===== config.mk =====
export PLATFORM = asap7
export DESIGN_NAME = lb_uart_tx_sequencer
export DESIGN_NICKNAME = d
export VERILOG_FILES = /design/src/rtl/lb_uart_pkg.sv /design/src/rtl/lb_uart_bit_timer.sv /design/src/rtl/lb_uart_tx_sequencer.sv
export SDC_FILE = /design/constraint.sdc
export NUM_CORES = 1
export LEC_CHECK = 0
export BUFFER_PORTS_ARGS = -buffer_cell BUFx2_ASAP7_75t_R
export CORE_UTILIZATION = 50
export CORNER = TC
export DETAILED_ROUTE_END_ITERATION = 8
export GPL_ROUTABILITY_DRIVEN = 0
export PLACE_DENSITY_LB_ADDON = 0.1
export SYNTH_ARGS = -nofsm -noshare
export SYNTH_HDL_FRONTEND = slang
export SYNTH_SLANG_ARGS = --single-unit

===== constraint.sdc =====
# times in ps, capacitances in fF
create_clock -name clk -period 390 [get_ports clk]
set_input_delay 39 -clock clk [delete_from_list [all_inputs] [get_ports clk]]
set_output_delay 39 -clock clk [all_outputs]
set_load 2 [all_outputs]

===== src/rtl/lb_uart_pkg.sv =====
// Shared UART definitions: state encoding and the framing constants shared by TX and RX.
// The PARITY state exists only when LB_UART_TX_PARITY_EN is defined.
package lb_uart_pkg;

  localparam int TICKS_PER_BIT  = 16;
  localparam int DEF_DATA_BITS  = 8;
  localparam int DEF_STOP_TICKS = 16;

  typedef enum logic [2:0] {
    ST_IDLE   = 3'd0,
    ST_START  = 3'd1,
    ST_DATA   = 3'd2,
    ST_STOP   = 3'd3
`ifdef LB_UART_TX_PARITY_EN
    ,
    ST_PARITY = 3'd4
`endif
  } tx_state_e;

endpackage


===== src/rtl/lb_uart_bit_timer.sv =====
// Oversample counter: counts TICKS_PER_BIT ticks per bit and flags the tick that ends a bit.
module lb_uart_bit_timer
  import lb_uart_pkg::*;
(
  input  logic clk,
  input  logic reset,
  input  logic clr_i,
  input  logic tick_i,
  output logic bit_end_o
);

  localparam logic [3:0] LAST_TICK = 4'(TICKS_PER_BIT - 1);

  logic [3:0] s_cnt_q;
  logic [3:0] s_cnt_d;

  always_comb begin
    s_cnt_d = s_cnt_q;
    if (clr_i) begin
      s_cnt_d = '0;
    end else if (tick_i) begin
      s_cnt_d = (s_cnt_q == LAST_TICK) ? 4'd0 : s_cnt_q + 4'd1;
    end
  end

  always_ff @(posedge clk) begin
    if (reset) begin
      s_cnt_q <= '0;
    end else begin
      s_cnt_q <= s_cnt_d;
    end
  end

  assign bit_end_o = tick_i && (s_cnt_q == LAST_TICK);

endmodule


===== src/rtl/lb_uart_tx_sequencer.sv =====
// UART transmit sequencer: start, DATA_BITS data bits LSB first, optional even parity
// (LB_UART_TX_PARITY_EN) and 1 or 2 stop bits, paced by an external 16x tick.
module lb_uart_tx_sequencer
  import lb_uart_pkg::*;
#(
  parameter int DATA_BITS  = DEF_DATA_BITS,
  parameter int STOP_TICKS = DEF_STOP_TICKS
) (
  input  logic                 clk,
  input  logic                 reset,
  input  logic                 tick_16x,
  input  logic                 tx_start,
  input  logic [DATA_BITS-1:0] tx_data,
  output logic                 baud_clr,
  output logic                 tx_busy,
  output logic                 tx_done,
  output logic                 tx
);

  localparam logic [2:0] LAST_BIT = 3'(DATA_BITS - 1);
  localparam logic       TWO_STOP = (STOP_TICKS == 2 * TICKS_PER_BIT);

  tx_state_e            state_q, state_d;
  logic [DATA_BITS-1:0] sh_q, sh_d;
  logic [2:0]           n_cnt_q, n_cnt_d;
  logic                 wrap_q, wrap_d;
`ifdef LB_UART_TX_PARITY_EN
  logic                 par_q, par_d;
`endif

  logic tx_q, tx_d;
  logic busy_q, busy_d;
  logic done_q, done_d;
  logic clr_q, clr_d;

  logic accept;
  logic tick_cnt;
  logic bit_end;

  assign accept = (state_q == ST_IDLE) && tx_start;
  // A tick seen while baud_clr is out belongs to the tick counter's old count.
  assign tick_cnt = tick_16x && (state_q != ST_IDLE) && !clr_q;

  lb_uart_bit_timer u_bit_timer (
    .clk      (clk),
    .reset    (reset),
    .clr_i    (accept),
    .tick_i   (tick_cnt),
    .bit_end_o(bit_end)
  );

  always_ff @(posedge clk) begin
    if (reset) begin
      state_q <= ST_IDLE;
      sh_q    <= '0;
      n_cnt_q <= '0;
      wrap_q  <= 1'b0;
`ifdef LB_UART_TX_PARITY_EN
      par_q   <= 1'b0;
`endif
      tx_q    <= 1'b1;
      busy_q  <= 1'b0;
      done_q  <= 1'b0;
      clr_q   <= 1'b0;
    end else begin
      state_q <= state_d;
      sh_q    <= sh_d;
      n_cnt_q <= n_cnt_d;
      wrap_q  <= wrap_d;
`ifdef LB_UART_TX_PARITY_EN
      par_q   <= par_d;
`endif
      tx_q    <= tx_d;
      busy_q  <= busy_d;
      done_q  <= done_d;
      clr_q   <= clr_d;
    end
  end

  always_comb begin
    state_d = state_q;
    sh_d    = sh_q;
    n_cnt_d = n_cnt_q;
    wrap_d  = wrap_q;
`ifdef LB_UART_TX_PARITY_EN
    par_d   = par_q;
`endif
    case (state_q)
      ST_IDLE: begin
        if (tx_start) begin
          state_d = ST_START;
          sh_d    = tx_data;
          n_cnt_d = '0;
          wrap_d  = 1'b0;
`ifdef LB_UART_TX_PARITY_EN
          par_d   = ^tx_data;
`endif
        end
      end
      ST_START: begin
        if (bit_end) state_d = ST_DATA;
      end
      ST_DATA: begin
        if (bit_end) begin
          sh_d    = sh_q >> 1;
          n_cnt_d = n_cnt_q + 3'd1;
          if (n_cnt_q == LAST_BIT) begin
`ifdef LB_UART_TX_PARITY_EN
            state_d = ST_PARITY;
`else
            state_d = ST_STOP;
`endif
          end
        end
      end
`ifdef LB_UART_TX_PARITY_EN
      ST_PARITY: begin
        if (bit_end) state_d = ST_STOP;
      end
`endif
      ST_STOP: begin
        // Two stop bits are one extra pass of the 16-tick counter.
        if (bit_end) begin
          if (TWO_STOP && !wrap_q) begin
            wrap_d = 1'b1;
          end else begin
            state_d = ST_IDLE;
          end
        end
      end
      default: state_d = ST_IDLE;
    endcase
  end

  always_comb begin
    busy_d = (state_d != ST_IDLE);
    done_d = (state_q == ST_STOP) && (state_d == ST_IDLE);
    clr_d  = accept;
    tx_d   = 1'b1;
    case (state_d)
      ST_START:  tx_d = 1'b0;
      ST_DATA:   tx_d = sh_d[0];
`ifdef LB_UART_TX_PARITY_EN
      ST_PARITY: tx_d = par_q;
`endif
      default:   tx_d = 1'b1;
    endcase
  end

  assign baud_clr = clr_q;
  assign tx_busy  = busy_q;
  assign tx_done  = done_q;
  assign tx       = tx_q;

endmodule


# Yosys cells after proc, flatten, opt, wreduce, memory -nomap -nowiden
# Cells that the tools add are included.
[classes] add_sub_neg=2 n_eq_ne=9 mux=14 n_reduce_logical=13
[op_table] operator="$mux W3" count=7
[op_table] operator="$mux W8" count=2
[op_table] operator="$pmux W8 S2" count=1
[op_table] operator="$pmux W3 S4" count=1
[op_table] operator="$eq A3 B2 Y1 const B" count=3
[op_table] operator="$eq A3 B1 Y1 const B" count=2
[op_table] operator="$logic_not A3 Y1" count=2
[op_table] operator="$pmux W3 S2" count=1
[op_table] operator="$reduce_bool A3 Y1" count=2
[op_table] operator="$logic_and A1 B1 Y1" count=5
[op_table] operator="$add A4 B1 Y4 const B" count=1
[op_table] operator="$eq A4 B4 Y1 const B" count=1
[op_table] operator="$mux W4" count=1
[op_table] operator="$ne A2 B2 Y1 const B" count=2
[op_table] operator="$add A3 B1 Y3 const B" count=1
[op_table] operator="$eq A3 B3 Y1 const B" count=1
[op_table] operator="$reduce_and A3 Y1" count=1
[op_table] operator="$pmux W1 S2" count=1
[op_table] operator="$reduce_bool A2 Y1" count=1
[op_table] operator="$reduce_or A2 Y1" count=1
[op_table] operator="$logic_not A1 Y1" count=1
[totals] ff_bits=22 in_bits=12 output_inout_bits=4 word_cells=47

# Longest topological paths before layout
# Gate-level depths: netlist of run 1.
[logic_depth] depth_word=8 ltp_mapped=7 ltp_nobuf=5

# Modules after synthesis
# A second synthesis of run 1 with hierarchy kept.
[unflattened] hier_cells=116 hier_area_um2=15.105
[by_module_without_submodules] module="lb_uart_tx_sequencer" instances=1 cells_each=93 area_each_um2=12.276 seq_area_each_um2=4.957
[by_module_without_submodules] module="lb_uart_bit_timer" instances=1 cells_each=23 area_each_um2=2.829 seq_area_each_um2=1.166

# Least setup slack after synthesis of run 1
# OpenSTA, ideal clock, no wires.
[synth_path] kind="flip-flop to flip-flop" from="register u_bit_timer.s_cnt_q[1]" to="register busy_q, in the netlist tx_busy" setup_time_ps=21.1 t_arrival_ps=257.8 required_ps=368.9 setup_slack_ps=111.1 path_stages_with_launch=6 path_buffers=0 period_less_slack_ps=278.9 cell_sequence="DFFHQNx1 > OR4x1 > OR3x2 > OR5x1 > OA211x2 > AOI21x1"
[synth_via] elab_chain_cells=5 word_cells_on_any_way=7 cone_classes="1 x eq/ne; 4 x mux; 2 x reduce/logical"
[synth_lines] item="start, declared" line="lb_uart_bit_timer.sv:14" source="logic [3:0] s_cnt_q;"
[synth_lines] item="start signal, assigned" line="lb_uart_bit_timer.sv:30" source="s_cnt_q <= s_cnt_d;"
[synth_lines] item="$eq A4 B4 Y1 (*)" line="lb_uart_bit_timer.sv:34" source="assign bit_end_o = tick_i && (s_cnt_q == LAST_TICK);"
[synth_lines] item="$logic_and A1 B1 Y1 (*)" line="lb_uart_bit_timer.sv:34"
[synth_lines] item="$mux W3 (on tied branches)" line="lb_uart_tx_sequencer.sv:123, lb_uart_tx_sequencer.sv:101, lb_uart_tx_sequencer.sv:104"
[synth_lines] item="$pmux W3 S4 (*)" line="lb_uart_tx_sequencer.sv:88" source="case (state_q)"
[synth_lines] item="$reduce_bool A3 Y1 (*)" line="lb_uart_tx_sequencer.sv:136" source="busy_d = (state_d != ST_IDLE);"
[synth_lines] item="end signal, assigned" line="lb_uart_tx_sequencer.sv:74" source="busy_q <= busy_d;"
[synth_lines] item="end, declared" line="lb_uart_tx_sequencer.sv:32" source="logic busy_q, busy_d;"
# Mark *: on every way between the ends. The rest lies on a longest branch, timed or not.
# A chain may end at the register's enable or synchronous reset.

# Worst setup path after layout of run 1
[layout_path] from="register state_q[0]" to="register busy_q, in the netlist tx_busy"
[layout_via] elab_chain_cells=7 word_cells_on_any_way=15 cone_classes="3 x eq/ne; 6 x mux; 6 x reduce/logical"
[layout_lines] item="start, declared" line="lb_uart_tx_sequencer.sv:23" source="tx_state_e state_q, state_d;"
[layout_lines] item="start signal, assigned" line="lb_uart_tx_sequencer.sv:66" source="state_q <= state_d;"
[layout_lines] item="$reduce_bool A3 Y1" line="lb_uart_tx_sequencer.sv:42" source="assign tick_cnt = tick_16x && (state_q != ST_IDLE) && !clr_q;"
[layout_lines] item="$logic_and A1 B1 Y1 (2 in a row)" line="lb_uart_tx_sequencer.sv:42"
[layout_lines] item="$logic_and A1 B1 Y1" line="lb_uart_bit_timer.sv:34"
[layout_lines] item="$mux W3 (on tied branches)" line="lb_uart_tx_sequencer.sv:123, lb_uart_tx_sequencer.sv:101, lb_uart_tx_sequencer.sv:104"
[layout_lines] item="$pmux W3 S4 (*)" line="lb_uart_tx_sequencer.sv:88"
[layout_lines] item="$reduce_bool A3 Y1 (*)" line="lb_uart_tx_sequencer.sv:136"
# Marked as above.

==> results of run 1 <==
-- per-stage QoR --
step           total power [W]  setup WS [ps]  utilization
2_1_floorplan        0.0000845            111            -
5_1_grt               0.000118           89.3        0.614
6_report              0.000114           96.8        0.614
3_3_place_gp         0.0000877            102        0.604
3_5_place_dp         0.0000878           98.6        0.604
4_1_cts               0.000115           97.8        0.614
-- layer usage --
layer | vias up | global-route usage | routed length, µm
M1 | 421 | - | -
M2 | 498 | 0.126 | 95
M4 | 16 | 0.0254 | 18
M7 | - | 0 | 0
M3 | 49 | 0.0962 | 97
M6 | 0 | 0 | 0
M5 | 0 | 0.0237 | 11
-- power breakdown --
group          switching, W   total, W  internal (W)
Combinational    0.00000869  0.0000168    0.00000813
Sequential       0.00000180  0.0000681     0.0000663
Clock             0.0000187  0.0000292     0.0000105
Total             0.0000292   0.000114     0.0000849
-- how the worst max path moves through the flow --
| stage | from | endpoint | slack, ps | cells after the start |
|---|---|---|---|---|
| 6_report | state_q[0] | tx_busy | 97 | 5 |
| 3_3_place_gp | state_q[0] | tx_busy | 102 | 5 |
| 5_1_grt | state_q[0] | tx_busy | 89 | 5 |
| 3_5_place_dp | state_q[0] | tx_busy | 99 | 5 |
| 2_1_floorplan | u_bit_timer.s_cnt_q[1] | tx_busy | 111 | 5 |
| 4_1_cts | state_q[0] | tx_busy | 98 | 5 |
-- cell usage after synthesis, types with 2 or more instances --
library cell	n
XNOR2x2	2
OAI21x1	3
OA21x2	9
DFFHQNx1	21
AND3x1	6
OA211x2	3
NOR2x1	7
OR3x1	7
OR2x2	3
AO32x1	3
INVx1	13
NAND2x1	9
BUFx2	2
AO21x1	5
AOI21x1	5
OR5x1	2
AND2x2	7
-- cell families after synthesis --
kind of cell	after synthesis	share of synthesized area
and+or+nand+nor	46	0.288
buffers and inverters	17	0.0649
xor gates and xnor gates	3	0.0324
AOI/OAI and AO/OA	28	0.202
DFF	21	0.413
-- cells in the final DEF, fill, tap and decap left out --
| cell | Yosys | layout |
|---|---|---|
| DFFHQNx1 | 21 | 21 |
| BUFx2 | 2 | 19 |
| INVx1 | 13 | 13 |
| NAND2x1 | 9 | 9 |
| OA21x2 | 9 | 9 |
| AND2x2 | 7 | 7 |
| NOR2x1 | 7 | 7 |
| OR3x1 | 7 | 7 |
| AND3x1 | 6 | 6 |
| AO21x1 | 5 | 5 |
| AOI21x1 | 5 | 5 |
| AO32x1 | 3 | 3 |
| OA211x2 | 3 | 3 |
| OR2x2 | 3 | 3 |
| OAI21x1 | 3 | 3 |
| XNOR2x2 | 2 | 2 |
| OR5x1 | 2 | 2 |
| NAND2x2 | 1 | 1 |
| OR4x1 | 1 | 1 |
| NOR3x1 | 1 | 1 |
| OR3x2 | 1 | 1 |
| OR4x2 | 1 | 1 |
| XOR2x2 | 1 | 1 |
| BUFx3 | 0 | 1 |
-- final cells by class --
| class | instances | area (µm²) |
|---|---|---|
| clock buffers | 4 | 0.292 |
| well taps | 38 | 1.11 |
| inverters | 13 | 0.569 |
| multi-input cells | 77 | 7.74 |
| fillers | 151 | 10.7 |
| flip-flops and latches | 21 | 6.12 |
| repair buffers | 16 | 1.18 |
-- sequential cells by signal, summed over array words and instances (netlist names) --
name / cells
baud_clr: 1
tx: 1
tx_busy: 1
sh_q: 8
u_bit_timer.s_cnt_q: 4
tx_done: 1
state_q: 2
n_cnt_q: 3
==> impl_results.md, run 1 <==
- HPWL Detailed: 170 µm
- Status: complete, no violations
- CTS Buf Count: 3
- Max Slew Vio Count: 0
- Area Overhead vs Synth: 14.7%
- CTS clk-pin slew, worst paths: 34 ps
- Crit-path leading delay family: simple AND/OR/NAND/NOR gates
- CTS H-tree lvls: 1
- DRC viols: 0
- Kind of critical path: flip-flop to flip-flop
- Top-area cell type share of the netlist area: 0.413
- Final hold vios: 0
- Setup Buffers After CTS: 0
- Syn Inst Count: 115
- Unrepaired setup endpoints after global routing: false
- DR iter-0 viols: 27
- Kind of end point of the critical path: flip-flop
- Synth Area per Inst: 0.129 µm²
- Synth area leaders: DFFHQNx1, OA21x2, NAND2x1
- Core Rows: 19
- Cell variety after synth: 25
- Flop2flop setup slack: 97 ps
- Cell Area, Synth: 14.8 µm²
- Largest net degree at the start of global routing: 13
- Worst hold slack: 20.8 ps
- Asr flop ratio synth: 0
- Achievable Freq: 3410 MHz
- Worst r2r path cells: 5
- Vias in the first global route: 960
- Die X: 7.45 µm
- Non-Filler Instances: 169
- Cell area power density: 6710 mW/mm²
- #FFs+latches synth: 21
- CTS root buf: BUFx2
- CTS tree: done
- Register area share after synthesis: 0.413
- Num ports: 16
- Max-cap violations: 0
- RR Startpoint: state_q[0]
- Leading area contributor after synthesis: DFFHQNx1
- Post-CTS Hold Buffers: 0
- Critical-path maximum fanout: 9
- Drt via density: 5.82
- Fin crit share: 0.752
- Critical Path RT: 426 ps
- Max IR drop VDD: 3.76 mV
- Diodes inserted: 0
- Starting Density: 0.535
- Setup TNS: 0 ps
- Port Buffer Count: 15
- Final nets: 144
- Tightest Pin Transition: 71.9 ps
- CORE AREA: 27.7 µm²
- Worst Hold Path EP: tx_busy
- Pre-antenna DRT Iters: 2
- Top FF cell, synth: DFFHQNx1
- GRT Util Overall: 0.0550
- Global-route wire length before repair: 401 µm
- CP peak stage delay: 83 ps
- Critical Path AT: 330 ps
- Crit path time final: 293 ps
- Min-Delay Startpoint: reset
- Final wirelength: 224 µm
- Yosys warns: 1
- CTS Sinks: 21
- CP startpoint kind: flip-flop
- Max Clock Skew: 3.59 ps
- CP cell instances: AND2x2, OR3x2, OR5x1, OA211x2, AOI21x1
- Hold path depth: 2
- Post-CTS Resized: 0
- Routed len/inst: 1.33 µm
- Placed standard-cell area: 16.7 µm²
- Reg2Reg Capture Point: tx_busy
- Setup-failing EPs final: 0
- Clk Latency, worst-skew pair: 47 ps
- Min-delay worst type: input port to flip-flop
- Remaining antenna violation count: 0
- Share of cells above drive strength 1: 0.366
- Via count: 984
- Slowest cell on crit path: DFFHQNx1
- Die ar.: 55.4 µm²
- Longest Clk Path Bufs: 2
- Chip Height: 7.45 µm
- Leak: 14.2 nW
- Post-route cell area: 17.0 µm²
- Post-Syn Nets: 127
- Slew headroom: 0.775
- Worst path bufs/invs: 0
- GR Overflow Total: 0
- DP Cell Count: 165
Power figures use the tool's default switching activity.
==> run 2, diff against run 1 <==
clock period = 260 ps   (was 390 ps; I/O delays follow)
==> run 2 against run 1 <==
  * Fmax increased by 14%
  * Clock skew about the same
  * Sequential power increased by 48%
  * Hold slack got worse by 12 ps
  * Wire length increased by 7.6%
  * Total power increased by 53%
  * Final cell count increased by 9.5%
  * Clock power increased by 49%
  * Largest cell class unchanged
==> impl_results.md, run 2 (synthesized netlist as in run 1, its figures left out) <==
- Via count: 1056 (was 984)
- Crit path time final: 258 ps (was 293 ps)
- Fin crit share: 0.991 (was 0.752)
- Setup TNS: 0 ps (unchanged)
- Longest Clk Path Bufs: 2 (unchanged)
- Share of cells above drive strength 1: 0.435 (was 0.366)
- Pre-antenna DRT Iters: 2 (unchanged)
- Commonest non-fill, non-tap cell in the layout: DFFHQNx1 (unchanged)
- Final hold vios: 0 (unchanged)
- Area Overhead vs Synth: 25.0% (was 14.7%)
- Critical-path maximum fanout: 5 (was 9)
- Highest Signal Layer: M5 (unchanged)
- Commonest non-fill, non-tap cells in the layout: DFFHQNx1, BUFx2, BUFx3 (was DFFHQNx1, BUFx2, INVx1)
- CP cell instances: OR4x1, OR3x2, OR5x1, OA211x2, AOI21x1 (was AND2x2, OR3x2, OR5x1, OA211x2, AOI21x1)
- CTS tree: done (unchanged)
- CTS root buf: BUFx2 (unchanged)
- Slowest cell on crit path: DFFHQNx1 (unchanged)
- Num ports: 16 (unchanged)
- Kind of end point of the critical path: flip-flop (unchanged)
- Starting Density: 0.535 (unchanged)
- CTS H-tree lvls: 1 (unchanged)
- HPWL Detailed: 191 µm (was 170 µm)
- CTS Buf Count: 3 (unchanged)
- Final wirelength: 241 µm (was 224 µm)
- Seq. cell area: 6.12 µm² (unchanged)
- Tightest Pin Transition: 69.5 ps (was 71.9 ps)
- Clk Latency, worst-skew pair: 47 ps (about the same)
- Port Buffer Count: 15 (unchanged)
- Post-CTS Hold Buffers: 0 (unchanged)
- Multi-input logic area: 7.74 µm² (unchanged)
- Remaining antenna violation count: 0 (unchanged)
- DRC viols: 0 (unchanged)
- DP Cell Count: 179 (was 165)
- Worst path bufs/invs: 0 (unchanged)
- Total chip power: 0.000174 W (was 0.000114 W)
- Critical Path AT: 290 ps (was 330 ps)
- Max-cap violations: 0 (unchanged)
- Max Slew Vio Count: 0 (unchanged)
- CTS Sinks: 21 (unchanged)
- Slew headroom: 0.783 (was 0.775)
- M4 WL post-DR: 18 µm (unchanged)
- Kind of critical path: flip-flop to flip-flop (unchanged)
- CORE AREA: 27.7 µm² (unchanged)
- Routed len/inst: 1.30 µm (was 1.33 µm)
- Global-route wire length before repair: 438 µm (was 401 µm)
- CTS clk-pin slew, worst paths: 34 ps (about the same)
- Max Clock Skew: 3.62 ps (was 3.59 ps)
- GR Overflow Total: 0 (unchanged)
- WL M3: 114 µm (was 97 µm)
- Drt via density: 5.71 (was 5.82)
- Leak: 17.4 nW (was 14.2 nW)
- Setup-failing EPs final: 0 (unchanged)
- Critical Path RT: 293 ps (was 426 ps)
- Final nets: 160 (was 144)
- Status: complete, no violations (unchanged)
- CP peak stage delay: 58 ps (was 83 ps)
- Non-Filler Instances: 185 (was 169)
- Vias in the first global route: 1035 (was 960)
- Achievable Freq: 3880 MHz (was 3410 MHz)
- Unrepaired setup endpoints after global routing: true (was false)
- CP startpoint kind: flip-flop (unchanged)
- Cell area power density: 9400 mW/mm² (was 6710 mW/mm²)
- Max IR drop VDD: 4.49 mV (was 3.76 mV)
- Die ar.: 55.4 µm² (unchanged)
- Chip Height: 7.45 µm (unchanged)
- Min-delay worst type: input port to flip-flop (unchanged)
- DR iter-0 viols: 19 (was 27)
- GRT Util Overall: 0.0595 (was 0.0550)
- M2 wire length: 101 µm (was 95 µm)
- Core Rows: 19 (unchanged)
- Number of fill cells in the layout: 139 (was 151)
- Crit-path leading delay family: simple AND/OR/NAND/NOR gates (unchanged)
- Diodes inserted: 0 (unchanged)
- Largest register FFs: 8 (unchanged)
- Regs by FF count: sh_q (8), u_bit_timer.s_cnt_q (4), n_cnt_q (3) (unchanged)
- Largest net degree at the start of global routing: 13 (unchanged)
- Largest reg by FF count: sh_q (unchanged)
- Die X: 7.45 µm (unchanged)
[run 2: changes by cell type in the layout (fill, tap and decap cells not counted)]
cell	change
BUFx3	+14
BUFx6f	+2
[run 2: layout make-up]
| type | count | area share |
|---|---|---|
| Multi-Input combinational cell | 77 | 0.418 |
| Sequential cell | 21 | 0.330 |
| Timing Repair Buffer | 32 | 0.146 |
| Tap cell | 38 | 0.0598 |
| Inverter | 13 | 0.0307 |
| Clock buffer | 4 | 0.0157 |
[run 2: stage by stage]
| step | hold WS, ps | utilization | setup slack, ps | instance area [µm²] |
|---|---|---|---|---|
| floorplan | 45.2 | - | -15.6 | 14.8 |
| CTS | 7.74 | 0.669 | 0.520 | 18.5 |
| detailed placement | 65.8 | 0.652 | -10.1 | 18.1 |
| finish | 8.83 | 0.669 | 2.28 | 18.5 |
| global route | 6.54 | 0.669 | -4.22 | 18.5 |
| global placement | 65.0 | 0.652 | -6.15 | 18.1 |
[run 2: path summary, 6_finish.rpt]
path | slack (ps) | start | endpoint | cells past startpoint
hold reg to reg | 69 | sh_q[6] | sh_q[6] | 2
setup reg to reg | 2 | u_bit_timer.s_cnt_q[3] | tx_busy | 5
hold / removal | 9 | reset | n_cnt_q[2] | 2
setup / recovery | 2 | u_bit_timer.s_cnt_q[3] | tx_busy | 5
[run 2: layer usage]
metal | vias up | track usage
M1 | 453 | -
M2 | 547 | 0.127
M3 | 48 | 0.116
M4 | 8 | 0.0225
M5 | 0 | 0.0251
M6 | 0 | 0
M7 | - | 0
[run 2: what timing repair did]
| action | in CTS | in global routing |
|---|---|---|
| pin swaps | 6 | 1 |
| cloned | 0 | 0 |
| endpoints found under the setup margin | 4 | 4 |
| setup buffers | 2 | 0 |
| gates resized for setup | 0 | 0 |
[run 2: where the power goes]
group / total, W / internal (W) / switching [W]
clock: 0.0000436 / 0.0000157 / 0.0000279
combinational: 0.0000292 / 0.0000145 / 0.0000146
sequential: 0.000101 / 0.0000995 / 0.00000184
total: 0.000174 / 0.000130 / 0.0000444
==> run 3, diff against run 2 <==
ABC_AREA = 1   (was default)
==> run 3 against run 2 <==
  * Total power increased by 10%
  * Critical path depth increased by 3
  * Synthesized area increased by 7.0%
  * Utilization decreased by 3.6 points
  * Register-to-register slack improved by 15 ps
  * First-iteration DRC count increased by 53%
  * Wire length increased by 2.9%
  * Synthesized cell count increased by 7.0%
  * Clock power increased by 35%
==> impl_results.md, run 3 <==
- Status: complete, no violations (unchanged)
- CP startpoint kind: flip-flop (unchanged)
- GRT Util Overall: 0.0592 (was 0.0595)
- Setup WS post-layout: 17.1 ps (was 2.28 ps)
- Compound-cell area share of the yosys netlist: 0.203 (was 0.202)
- Largest register FFs: 8 (unchanged)
- Cell Area, Synth: 15.9 µm² (was 14.8 µm²)
- Setup-failing EPs final: 0 (unchanged)
- Num ports: 16 (unchanged)
- CTS clk-pin slew, worst paths: 40 ps (was 34 ps)
- Sequential Power Share: 0.534 (was 0.582)
- #FFs+latches synth: 21 (unchanged)
- Sw Ratio: 0.261 (was 0.255)
- Die ar.: 58.2 µm² (was 55.4 µm²)
- Unrepaired setup endpoints after global routing: false (was true)
- Post-route cell area: 19.0 µm² (was 18.5 µm²)
- Asr flop ratio synth: 0 (unchanged)
- Leading area contributor after synthesis: DFFHQNx1 (unchanged)
- Final hold vios: 0 (unchanged)
- Pre-CTS setup slack: 16.7 ps (was -10.1 ps)
- Achievable Freq: 4120 MHz (was 3880 MHz)
- Commonest non-fill, non-tap cells in the layout: INVx1, DFFHQNx1, BUFx2 (was DFFHQNx1, BUFx2, BUFx3)
- Final nets: 161 (was 160)
- Area Overhead vs Synth: 19.9% (was 25.0%)
- Synth Area per Inst: 0.129 µm² (about the same)
- Fin crit share: 0.934 (was 0.991)
- CTS Sinks: 21 (unchanged)
- Top-area cell type share of the netlist area: 0.386 (was 0.413)
- Final wirelength: 248 µm (was 241 µm)
- Max Clock Skew: 5.43 ps (was 3.62 ps)
- Register area share after synthesis: 0.386 (was 0.413)
- Critical Path AT: 280 ps (was 290 ps)
- Post-Syn Nets: 135 (was 127)
- Adder-cell area share of the yosys netlist: 0 (unchanged)
- Flop2flop setup slack: 17 ps (was 2 ps)
- Pre-antenna DRT Iters: 2 (unchanged)
- Crit path time final: 243 ps (was 258 ps)
- Core Rows: 20 (was 19)
- Clock power share: 0.306 (was 0.251)
- Syn Inst Count: 123 (was 115)
- Share of cells above drive strength 1: 0.365 (was 0.435)
- Die X: 7.63 µm (was 7.45 µm)
- Diodes inserted: 0 (unchanged)
- Kind of critical path: flip-flop to flip-flop (unchanged)
- Multi-input logic area: 8.21 µm² (was 7.74 µm²)
- Port Buffer Count: 15 (unchanged)
- Xor/xnor share of the synthesized area: 0.0101 (was 0.0324)
- Vias in the first global route: 1098 (was 1035)
- Routed len/inst: 1.32 µm (was 1.30 µm)
- Remaining antenna violation count: 0 (unchanged)
- CTS H-tree lvls: 1 (unchanged)
- Cell variety after synth: 29 (was 25)
- Largest reg by FF count: sh_q (unchanged)
- Via count: 1044 (was 1056)
- Setup TNS: 0 ps (unchanged)
- Simple-Gate Fraction of Synth Area: 0.304 (was 0.288)
- Largest family of logic cells by synthesized area: simple AND/OR/NAND/NOR gates (unchanged)
- Total chip power: 0.000192 W (was 0.000174 W)
- CORE AREA: 30.0 µm² (was 27.7 µm²)
- Longest Clk Path Bufs: 2 (unchanged)
- DRC viols: 0 (unchanged)
- GR Overflow Total: 0 (unchanged)
- Clk Latency, worst-skew pair: 49 ps (was 47 ps)
- Critical Path RT: 297 ps (was 293 ps)
- Tightest Pin Transition: 87.3 ps (was 69.5 ps)
- Kind of end point of the critical path: flip-flop (unchanged)
- Top FF cell, synth: DFFHQNx1 (unchanged)
- Top post-synthesis cells by count: DFFHQNx1, INVx1, NAND2x1, NOR2x1, AO32x1 (was DFFHQNx1, INVx1, NAND2x1, OA21x2)
- CTS root buf: BUFx2 (unchanged)
- Logic gate share of total power: 0.160 (was 0.168)
- Cell area power density: 10100 mW/mm² (was 9400 mW/mm²)
- Placed standard-cell area: 18.4 µm² (was 18.1 µm²)
- Drt via density: 5.55 (was 5.71)
- CTS tree: done (unchanged)
- HPWL Detailed: 200 µm (was 191 µm)
- Leak: 15.6 nW (was 17.4 nW)
- Max IR drop VDD: 5.04 mV (was 4.49 mV)
- Largest net degree at the start of global routing: 13 (unchanged)
- Switch Pwr: 0.0000501 W (was 0.0000444 W)
- Synth area leaders: DFFHQNx1, NAND2x1, NOR2x1 (was DFFHQNx1, OA21x2, NAND2x1)
- Regs by FF count: sh_q (8), u_bit_timer.s_cnt_q (4), n_cnt_q (3) (unchanged)
- DR iter-0 viols: 29 (was 19)
- Global-route wire length before repair: 447 µm (was 438 µm)
- Number of fill cells in the layout: 169 (was 139)
- Max Slew Vio Count: 0 (unchanged)
- Min-delay worst type: input port to flip-flop (unchanged)
- Yosys warns: 1 (unchanged)
- Max-cap violations: 0 (unchanged)
- Slew headroom: 0.727 (was 0.783)
- Starting Density: 0.528 (was 0.535)
- CTS Buf Count: 3 (unchanged)
- Internal power: 0.000142 W (was 0.000130 W)
- Setup Buffers After CTS: 0 (was 2)
- Chip Height: 7.63 µm (was 7.45 µm)
- Seq. cell area: 6.12 µm² (unchanged)
- Critical-path maximum fanout: 3 (was 5)
## run 3: cell type report
class,count,share of cell area
Timing Repair Buffer,24,0.0974
Inverter,25,0.0652
Sequential cell,21,0.322
Clock buffer,4,0.0222
Tap cell,40,0.0613
Multi-Input combinational cell,74,0.432
## run 3: repair_timing
action / 4_1_cts / 5_1_grt
hold endpoints to repair: 3 / 0
resized for setup: 0 / 0
hold buffers: 2 / 0
## run 3: power by group through the flow
stage / Combinational [W] / Clock [W] / Sequential [W]
2_1_floorplan: 0.0000221 / 0 / 0.000107
3_3_place_gp: 0.0000301 / 0 / 0.000107
3_5_place_dp: 0.0000304 / 0 / 0.000107
4_1_cts: 0.0000310 / 0.0000591 / 0.000102
5_1_grt: 0.0000325 / 0.0000619 / 0.000103
6_report: 0.0000308 / 0.0000587 / 0.000102
## run 3: cell families (layout without fill, tap and decap cells)
| logic type | after synthesis | in the layout |
|---|---|---|
| xor+xnor | 1 | 1 |
| buf+inv | 28 | 53 |
| flops | 21 | 21 |
| compound gates | 27 | 27 |
| simple gates | 46 | 46 |
## run 3: worst paths after layout
check | from | end | cells past startpoint
setup / recovery | baud_clr | state_q[0] | 8
hold / removal | tx_data[7] | sh_q[7] | 3
setup reg to reg | baud_clr | state_q[0] | 8
hold reg to reg | n_cnt_q[2] | n_cnt_q[2] | 1
## run 3: through the flow
stage,hold WS (ps),cells,util
finish,5.67,188,0.633
global route,5.41,188,0.633
CTS,6.51,188,0.633
detailed placement,50.0,182,0.614
global placement,49.7,182,0.614
floorplan,32.6,123,-
## run 3: per-layer routing
metal / track usage / vias to the layer above / routed length (µm)
M1: - / 445 / -
M2: 0.131 / 540 / 101
M3: 0.117 / 40 / 120
M4: 0.0163 / 19 / 13
M5: 0.0253 / 0 / 11
M6: 0 / 0 / 0
M7: 0 / - / 0
## run 3: critical path, stage by stage, from the launching register on
cell and delay [ps]:
DFFHQNx1 75, AND2x2 31, AND2x2 22, AOI21x1 18
NAND2x1 13, NAND2x1 20, INVx2 13, NAND2x1 14
AND2x2 22
